File: src/rtl/shifter_pkg.sv
// Shared definitions for the reverse-direction sequential shifter:
// operation encodings, FSM states and the default datapath width.
package shifter_pkg;

    localparam int WIDTH_DEF = 16;

    // Operation select as carried on the Mode port
    typedef enum logic [1:0] {
        MODE_SRL  = 2'b00,
        MODE_SLA  = 2'b01,
        MODE_ROL  = 2'b10,
        MODE_PASS = 2'b11
    } mode_e;

    typedef enum logic [1:0] {
        ST_IDLE  = 2'd0,
        ST_SHIFT = 2'd1,
        ST_DONE  = 2'd2
    } state_e;

endpackage

File: src/rtl/shifter_seq_rev_if.sv
// Request/response bundle between a producer/consumer (master) and the
// sequential shifter (slave).
interface shifter_seq_rev_if #(
    parameter int WIDTH = 16,
    parameter int CNT_W = 4
);
    logic             In_Valid;
    logic             In_Ready;
    logic [WIDTH-1:0] Shift_In;
    logic [CNT_W-1:0] Shift_Val;
    logic [1:0]       Mode;
    logic             Out_Valid;
    logic             Out_Ready;
    logic [WIDTH-1:0] Shift_Out;
    logic             Ovf;

    modport master (
        output In_Valid, Shift_In, Shift_Val, Mode, Out_Ready,
        input  In_Ready, Out_Valid, Shift_Out, Ovf
    );

    modport slave (
        input  In_Valid, Shift_In, Shift_Val, Mode, Out_Ready,
        output In_Ready, Out_Valid, Shift_Out, Ovf
    );
endinterface

File: src/rtl/shifter_seq_rev_step.sv
// shift_step: combinational single-bit-position step of the shifter.
// Overflow detection is only built when SHIFT_OVF_EN is defined;
// otherwise step_ovf is tied to 0.
module shift_step
    import shifter_pkg::*;
#(
    parameter int WIDTH = WIDTH_DEF
) (
    input  logic [WIDTH-1:0] d,
    input  mode_e            mode,
    output logic [WIDTH-1:0] next_d,
    output logic             step_ovf
);

    logic [WIDTH-1:0] srl_d;
    logic [WIDTH-1:0] sla_d;
    logic [WIDTH-1:0] rol_d;

    // Per-bit wiring of the three one-position moves
    for (genvar gi = 0; gi < WIDTH; gi++) begin : g_bit
        if (gi == WIDTH - 1) begin : g_top
            assign srl_d[gi] = 1'b0;
        end else begin : g_not_top
            assign srl_d[gi] = d[gi+1];
        end
        if (gi == 0) begin : g_bot
            assign sla_d[gi] = 1'b0;
            assign rol_d[gi] = d[WIDTH-1];
        end else begin : g_not_bot
            assign sla_d[gi] = d[gi-1];
            assign rol_d[gi] = d[gi-1];
        end
    end

    // Select the step for the active operation; PASS leaves data untouched
    always_comb begin
        next_d = d;
        case (mode)
            MODE_SRL:  next_d = srl_d;
            MODE_SLA:  next_d = sla_d;
            MODE_ROL:  next_d = rol_d;
            default:   next_d = d;
        endcase
    end

`ifdef SHIFT_OVF_EN
    // Arithmetic left shift overflows when the sign bit is about to change
    assign step_ovf = (mode == MODE_SLA) && (d[WIDTH-1] != d[WIDTH-2]);
`else
    assign step_ovf = 1'b0;
`endif

endmodule

File: src/rtl/shifter_seq_rev.sv
// shifter_seq_rev: multi-cycle handshaked shifter doing SRL, SLA and ROL
// one bit per clock, with a PASS mode. The result is held in DONE until
// the consumer accepts it. Optional macro: SHIFT_OVF_EN builds the sticky
// SLA overflow flag; without it Ovf is constant 0.
// CNT_W must satisfy 2**CNT_W == WIDTH.
module shifter_seq_rev
    import shifter_pkg::*;
#(
    parameter int WIDTH = WIDTH_DEF,
    parameter int CNT_W = 4
) (
    input  logic              clk,
    input  logic              rst,
    shifter_seq_rev_if.slave  bus
);

    state_e           state_reg;
    logic [WIDTH-1:0] data_reg;
    logic [CNT_W-1:0] cnt_reg;
    mode_e            mode_reg;
    logic             ovf_reg;
    logic             in_ready_reg;
    logic             out_valid_reg;

    logic [WIDTH-1:0] step_d_next;
    logic             step_ovf;

    shift_step #(.WIDTH(WIDTH)) u_step (
        .d        (data_reg),
        .mode     (mode_reg),
        .next_d   (step_d_next),
        .step_ovf (step_ovf)
    );

    // Control FSM and datapath registers; every output comes from a flop
    always_ff @(posedge clk) begin
        if (rst) begin
            state_reg     <= ST_IDLE;
            data_reg      <= '0;
            cnt_reg       <= '0;
            mode_reg      <= MODE_SRL;
            ovf_reg       <= 1'b0;
            in_ready_reg  <= 1'b1;
            out_valid_reg <= 1'b0;
        end else begin
            case (state_reg)
                ST_IDLE: begin
                    if (bus.In_Valid) begin
                        data_reg     <= bus.Shift_In;
                        mode_reg     <= mode_e'(bus.Mode);
                        // PASS never steps, whatever amount is offered
                        cnt_reg      <= (mode_e'(bus.Mode) == MODE_PASS) ? '0 : bus.Shift_Val;
                        ovf_reg      <= 1'b0;
                        in_ready_reg <= 1'b0;
                        state_reg    <= ST_SHIFT;
                    end
                end
                ST_SHIFT: begin
                    if (cnt_reg != '0) begin
                        data_reg <= step_d_next;
                        cnt_reg  <= cnt_reg - 1'b1;
                        if (step_ovf) begin
                            ovf_reg <= 1'b1;
                        end
                    end else begin
                        out_valid_reg <= 1'b1;
                        state_reg     <= ST_DONE;
                    end
                end
                ST_DONE: begin
                    if (bus.Out_Ready) begin
                        out_valid_reg <= 1'b0;
                        in_ready_reg  <= 1'b1;
                        state_reg     <= ST_IDLE;
                    end
                end
                default: begin
                    state_reg     <= ST_IDLE;
                    in_ready_reg  <= 1'b1;
                    out_valid_reg <= 1'b0;
                end
            endcase
        end
    end

    assign bus.In_Ready  = in_ready_reg;
    assign bus.Out_Valid = out_valid_reg;
    assign bus.Shift_Out = data_reg;
    assign bus.Ovf       = ovf_reg;

endmodule

File: src/flat_wrapper.sv
// flat-port wrapper written by rule: the top's interface ports become plain ports
module shifter_seq_rev_flat import shifter_pkg::*;
#(
    parameter int WIDTH = WIDTH_DEF,
    parameter int CNT_W = 4
)
  (clk, rst, bus_In_Valid, bus_Shift_In, bus_Shift_Val, bus_Mode, bus_Out_Ready, bus_In_Ready, bus_Out_Valid, bus_Shift_Out, bus_Ovf);
  shifter_seq_rev_if #(.WIDTH(WIDTH), .CNT_W(CNT_W)) bus_i ();
  input  logic clk;
  input  logic rst;
  input wire logic [$bits(bus_i.In_Valid)-1:0] bus_In_Valid;
  input wire logic [$bits(bus_i.Shift_In)-1:0] bus_Shift_In;
  input wire logic [$bits(bus_i.Shift_Val)-1:0] bus_Shift_Val;
  input wire logic [$bits(bus_i.Mode)-1:0] bus_Mode;
  input wire logic [$bits(bus_i.Out_Ready)-1:0] bus_Out_Ready;
  output wire logic [$bits(bus_i.In_Ready)-1:0] bus_In_Ready;
  output wire logic [$bits(bus_i.Out_Valid)-1:0] bus_Out_Valid;
  output wire logic [$bits(bus_i.Shift_Out)-1:0] bus_Shift_Out;
  output wire logic [$bits(bus_i.Ovf)-1:0] bus_Ovf;
  assign bus_i.In_Valid = bus_In_Valid;
  assign bus_i.Shift_In = bus_Shift_In;
  assign bus_i.Shift_Val = bus_Shift_Val;
  assign bus_i.Mode = bus_Mode;
  assign bus_i.Out_Ready = bus_Out_Ready;
  assign bus_In_Ready = bus_i.In_Ready;
  assign bus_Out_Valid = bus_i.Out_Valid;
  assign bus_Shift_Out = bus_i.Shift_Out;
  assign bus_Ovf = bus_i.Ovf;
  shifter_seq_rev #(.WIDTH(WIDTH), .CNT_W(CNT_W)) u_core (.clk(clk), .rst(rst), .bus(bus_i));
endmodule
File: config.mk
export PLATFORM = ihp-sg13g2
export DESIGN_NAME = shifter_seq_rev_flat
export DESIGN_NICKNAME = d
export VERILOG_FILES = /design/src/rtl/shifter_pkg.sv /design/src/rtl/shifter_seq_rev_if.sv /design/src/rtl/shifter_seq_rev_step.sv /design/src/rtl/shifter_seq_rev.sv /design/src/flat_wrapper.sv
export SDC_FILE = /design/constraint.sdc
export NUM_CORES = 1
export LEC_CHECK = 0
export BUFFER_PORTS_ARGS = -buffer_cell sg13g2_buf_2
export CELL_PAD_IN_SITES_DETAIL_PLACEMENT = 1
export CELL_PAD_IN_SITES_GLOBAL_PLACEMENT = 1
export CORE_ASPECT_RATIO = 0.8
export CORE_MARGIN = 20
export CORE_UTILIZATION = 40
export CTS_CLUSTER_DIAMETER = 80
export CTS_CLUSTER_SIZE = 4
export DETAILED_ROUTE_END_ITERATION = 7
export GPL_TIMING_DRIVEN = 0
export HOLD_SLACK_MARGIN = 0.15
export PLACE_DENSITY_LB_ADDON = 0.1
export SLEW_MARGIN = 20
export SYNTH_ARGS = -nofsm -noshare
export SYNTH_HDL_FRONTEND = slang
export SYNTH_HIERARCHICAL = 1
export SYNTH_SLANG_ARGS = --single-unit
File: constraint.sdc
create_clock -name clk -period 2.7 [get_ports clk]
set_input_delay 0.135 -clock clk [delete_from_list [all_inputs] [get_ports clk]]
set_output_delay 0.135 -clock clk [all_outputs]
set_load 0.005 [all_outputs]
== Word level (Yosys, flattened, before mapping) ==
Cells that the tools add are included.

* Add/sub/neg operators: 1
* $mul: 0
* Divide/modulo/power cells: 0
* $lt $le $gt $ge: 0
* Eq/ne operators: 10
* Shift-type cells: 0
* Mux-type cells: 18
* Bitwise logic cells: 2
* Reductions and logical operators: 10

{| class="wikitable"
|+ Operator list
! cell !! count
|-
| $pmux 16 s3 || 1
|-
| $mux 16 || 2
|-
| $pmux 16 s2 || 1
|-
| $mux 4 || 3
|-
| $reduce_and 3->1 || 4
|-
| $pmux 4 s2 || 1
|-
| $eq 2x2->1 const B || 3
|-
| $mux 2 || 3
|-
| $ne 2x2->1 const B || 3
|-
| $pmux 1 s3 || 2
|-
| $pmux 2 s3 || 1
|-
| $eq 2x1->1 const B || 2
|-
| $logic_not 2->1 || 2
|-
| $mux 1 || 4
|-
| $ne 4x4->1 const B || 1
|-
| $reduce_and 4->1 || 1
|-
| $reduce_bool 4->1 || 1
|-
| $sub 4x1->4 const B || 1
|-
| $ne 2x1->1 const B || 1
|-
| $not 1->1 || 2
|-
| $reduce_and 2->1 || 1
|-
| $reduce_bool 2->1 || 1
|}

* Register bits: 26
* Latch bits: 0
* Memory bits (writable): 0
* Bits in read-only memories: 0
* Input port bits: 26
* Output and inout port bits: 19
* Word-level logic and storage cells: 47
* Memories kept: 0

== Depth between registers and ports, before layout ==
* Depth in word-level cells: 4
* Gate-level depth with buffers: 7
* Depth with buffers taken out: 5

== By module ==
Netlist, hierarchy kept.

{| class="wikitable"
|+ Modules (own cells, without submodules)
! module !! times used !! cells each !! area an instance (µm²) !! sequential area each (µm²)
|-
| shifter_seq_rev || 1 || 152 || 2610.8 || 1322.7
|-
| shift_step || 1 || 56 || 1081.4 || 0.0
|}

== Worst setup path before layout ==
Ideal clock, no wire load.

* Kind: flip-flop to flip-flop
* From: reg u_core.cnt_reg[0]
* To: reg u_core.cnt_reg[2]
* Setup time: 0.138 ns
* Data arrival time: 0.889 ns
* Data required time: 2.562 ns
* Setup slack: 1.673 ns
* Stages on the path, launching flop included: 7
* Buffers on the path: 2
* Clock period less this slack: 1.027 ns
* Path through: dfrbpq_1 -> or4_1 -> a22oi_1 -> buf_8 -> buf_8 -> a21oi_1 -> a221oi_1

* Cells in the longest elaborated chain, start to end: 3
* Elaborated cells between the ends (all ways): 6
* Classes of those cells: add/sub (1); eq/ne (1); mux (2); reduce/logical (2)

{| class="wikitable"
|+ Ends and longest elaborated chain
! element !! RTL line !! source
|-
| start: declaration || shifter_seq_rev.sv:19 || <nowiki>logic [CNT_W-1:0] cnt_reg;</nowiki>
|-
| start signal: assignment || shifter_seq_rev.sv:52 || <nowiki>cnt_reg <= (mode_e'(bus.Mode) == MODE_PASS) ? '0 : bus.Shift_Val;</nowiki>
|-
| start signal: assignment || shifter_seq_rev.sv:61 || <nowiki>cnt_reg <= cnt_reg - 1'b1;</nowiki>
|-
| $sub 4x1->4 or $reduce_bool 4->1 (tied branches) || shifter_seq_rev.sv:61, shifter_seq_rev.sv:59 ||
|-
| $mux 4 or $ne 2x1->1 (tied branches) || -- ||
|-
| $pmux 4 s2 or $reduce_and 3->1 (tied branches) || -- ||
|}

Parallel ways exist; a longest one is shown, timed or not. The select of a mux whose other input is x is not followed.
A chain may end at the register's enable or synchronous reset.

== Worst setup path after layout ==
* From: reg u_core.cnt_reg[1]
* To: reg u_core.data_reg[12], in the netlist u_core/bus.Shift_Out[12]

* Cells in the longest elaborated chain, start to end: 3

{| class="wikitable"
|+ Ends and longest elaborated chain
! element !! RTL line !! source
|-
| $reduce_bool 4->1 || shifter_seq_rev.sv:59 || <nowiki>if (cnt_reg != '0) begin</nowiki>
|-
| $ne 2x1->1 (no source line) || -- ||
|-
| $reduce_and 4->1 (no source line) || -- ||
|-
| end signal: assignment || shifter_seq_rev.sv:49 || <nowiki>data_reg <= bus.Shift_In;</nowiki>
|-
| end signal: assignment || shifter_seq_rev.sv:60 || <nowiki>data_reg <= step_d_next;</nowiki>
|-
| end: declaration || shifter_seq_rev.sv:18 || <nowiki>logic [WIDTH-1:0] data_reg;</nowiki>
|}

Every way passes these cells.

==> impl_metrics.yaml <==
sta:
  final.setup_skew_ns: 0.00286
  period_minus_slack_ns: 1.61
  slew_viol_final: 0
  tightest_slew_ns: 0.273
  tns_ns: 0
  drv_fanout: 0
  setup_viol: 0
  max_freq_ghz: 0.623
  grt_setup_unrepaired: "no"
  final.period_utilization_pct: 59.5
  hold_viol: 0
  maxSlewHeadroom_pct: 89.1
power:
  total_leakage_power_nw: 275
  p_clk_share_pct: 13.3
  p_comb_share_pct: 31.8
  p_total_mw: 1.20
  power.density_mw_per_mm2: 265
  swShare_pct: 24.0
  peakVddDrop_mv: 2.97
  p_int_mw: 0.914
  seqPwrFrac_pct: 54.9
  p_switching_mw: 0.288
hold_path:
  hold_end: "u_core/state_reg[1]"
  whs_path_depth: 4
  hp-start: "bus_Out_Ready"
  hold_class: "in2reg"
drt:
  remaining_drc_errors: 0
  vias: 1630
  drt_iter0_drc: 54
  firstDrtPassIters: 4
  totalWireLength_um: 7940
  dr_wl_metal4_um: 33
  wl_metal3_um: 3680
  viasPerCell: 5.40
  wl_metal2_um: 4220
  wl_per_cell_um: 26.3
  ant_nets: 0
clocking:
  cts_buffers: 5
  htree_levels: 2
  clkTransAtPathRegs_ns: 0.05
  cts_tree: "built"
  cts_resized: 0
  cts_buffer_depth: 2
  insertion_delay_ns: 0.20
  cts.sink_count: 27
  root_buffer: "buf_4"
floorplan:
  coreArea_mm2: 0.00890
  rows: 22
  start_util_pct: 41.5
  chipWidth_um: 147
  io_pins: 45
  dieArea_mm2: 0.0186
  nWellTaps: 0
  die_y_um: 126
run:
  cap_violations: 0
global_routing:
  antenna_found_initial: 0
  grtUsageTotal_pct: 5.99
  overflow: 0
  grt_max_degree: 9
  grt_pass1_vias: 1821
  grt_pass1_wl_um: 12500
critical_path:
  timing.rr.start: "u_core/cnt_reg[1]"
  r2r_setup_slack_ns: 1.09
  cp_max_fo: 8
  cp.required_ns: 2.77
  critPathLaunch: "u_core/cnt_reg[1]"
  worstRegToRegCells: 8
  critPathKind: "reg2reg"
  cp-start-kind: "flop"
  r2r_end: "u_core/bus.Shift_Out[12]"
  cp.arrival_ns: 1.67
  endpoint_kind: "flop"
place:
  port-buffer-count: 43
  place_area_mm2: 0.00437
  finalWeightedCongestion: 0.501
  dp_hpwl_um: 6260
logic_synthesis:
  synthesis.area_mm2: 0.00369
  yosysUniqueCellTypes: 27
  synthFlopType: "dfrbpq_1"
  yosys_warnings: 5
  synth_seq_area_share_pct: 35.8
  synth-seq-cells: 27
  syn_area_per_cell_um2: 17.8
  synth_cells: 208
layout:
  multiInputGateArea_mm2: 0.00199
  areaGrowthSynthToFinish_pct: 23.0
  largest_reg_flops: 16
  layout-drive-gt1-share_pct: 20.5
  n_antenna_cell: 0
  final_nets: 329
  stdcell_area_mm2: 0.00454
  nFillCells: 604
  ff_latch_area_mm2: 0.00132
run_status:
  outcome: "completed"
## how the worst max path moves through the flow
| stage | end | slack [ns] | cells after the start |
|---|---|---|---|
| final | u_core/bus.Shift_Out[12] | 1.09 | 8 |
| after global routing | u_core/bus.Shift_Out[12] | 0.98 | 8 |
| after CTS | u_core/bus.Shift_Out[10] | 1.08 | 8 |
| after detailed placement | u_core/bus.Shift_Out[12] | 1.10 | 8 |
| after global placement | u_core/bus.Shift_Out[6] | 1.47 | 5 |
| after floorplan | u_core/cnt_reg[2] | 1.67 | 6 |
## critical path, stage by stage, from the launching register on
cell and delay (ns):
dfrbpq_1 0.22, or4_1 0.29, a22oi_1 0.17, buf_8 0.12, buf_1 0.19, buf_8 0.13
buf_1 0.18, nor2_1 0.08, nor3_1 0.09
## synth_stat cells (all sizes together) (3+ instances only)
cell	n	share of area (%)
nor2	20	3.9
nand2	9	1.8
inv	5	0.74
and2	3	0.74
buf	16	9.1
mux2	63	31
a21oi	8	2.0
dfrbpq	27	36
nor2b	20	5.0
nor3	19	4.7
## layout make-up
cell class	instances	area share (%)
Clock inverter	1	0.120
Multi-Input combinational cell	158	43.9
Tie cell	28	4.47
Clock buffer	5	1.60
Inverter	5	0.599
Buffer	16	7.39
Sequential cell	27	29.1
Timing Repair Buffer	62	12.8
## logic make-up after synthesis
kind of cell / count (synthesis) / synth area share, %
AO/OA/AOI/OAI: 14 / 3.83
AND/OR/NAND/NOR: 79 / 18.3
XOR/XNOR: 2 / 0.786
multiplexers: 63 / 31.1
flip-flops: 27 / 35.8
buffers and inverters: 21 / 9.83
other: 2 / 0.393
## power groups by stage
stage,clock (mW),sequential [mW],combinational (mW)
finish,0.160,0.660,0.382
global route,0.183,0.668,0.416
CTS,0.171,0.661,0.385
detailed placement,0,0.669,0.378
global placement,0,0.667,0.361
floorplan,0,0.654,0.276
## metal layers
| layer | vias to the layer above | global-route usage, % | share of wire (%) |
|---|---|---|---|
| Metal1 | 902 | - | - |
| Metal3 | 2 | 9.87 | 46 |
| Metal4 | 0 | 0 | 0.42 |
| Metal5 | - | 0 | 0 |
| Metal2 | 726 | 14.7 | 53 |
## repair_timing
item / CTS / global route
hold endpoints to repair: 6 / 0
setup buffers: 0 / 0
hold buffers: 6 / 0
## layout by cell type (no fill, tap or decap), drive strengths merged
master	n
a21oi	8
a221oi	2
a22oi	2
and2	3
buf	77
dfrbpq	27
dlygate4sd3	6
inv	6
mux2	63
nand2	9
nand2b	2
nand3	2
nand4	1
nor2	20
nor2b	20
nor3	19
o21ai	2
or2	2
or4	1
tiehi	27
tielo	1
xnor2	2
## metrics by stage
step | setup slack, ns | instances | hold WS, ns | util (%)
5_1_grt | 0.983 | 302 | 0.180 | 51.0
6_report | 1.09 | 302 | 0.176 | 51.0
4_1_cts | 1.08 | 302 | 0.165 | 51.0
3_3_place_gp | 1.47 | 277 | 0.298 | 48.0
3_5_place_dp | 1.10 | 290 | 0.276 | 49.0
2_1_floorplan | 1.67 | 234 | 0.241 | -
Note: power is estimated with default switching activity, not from simulation.
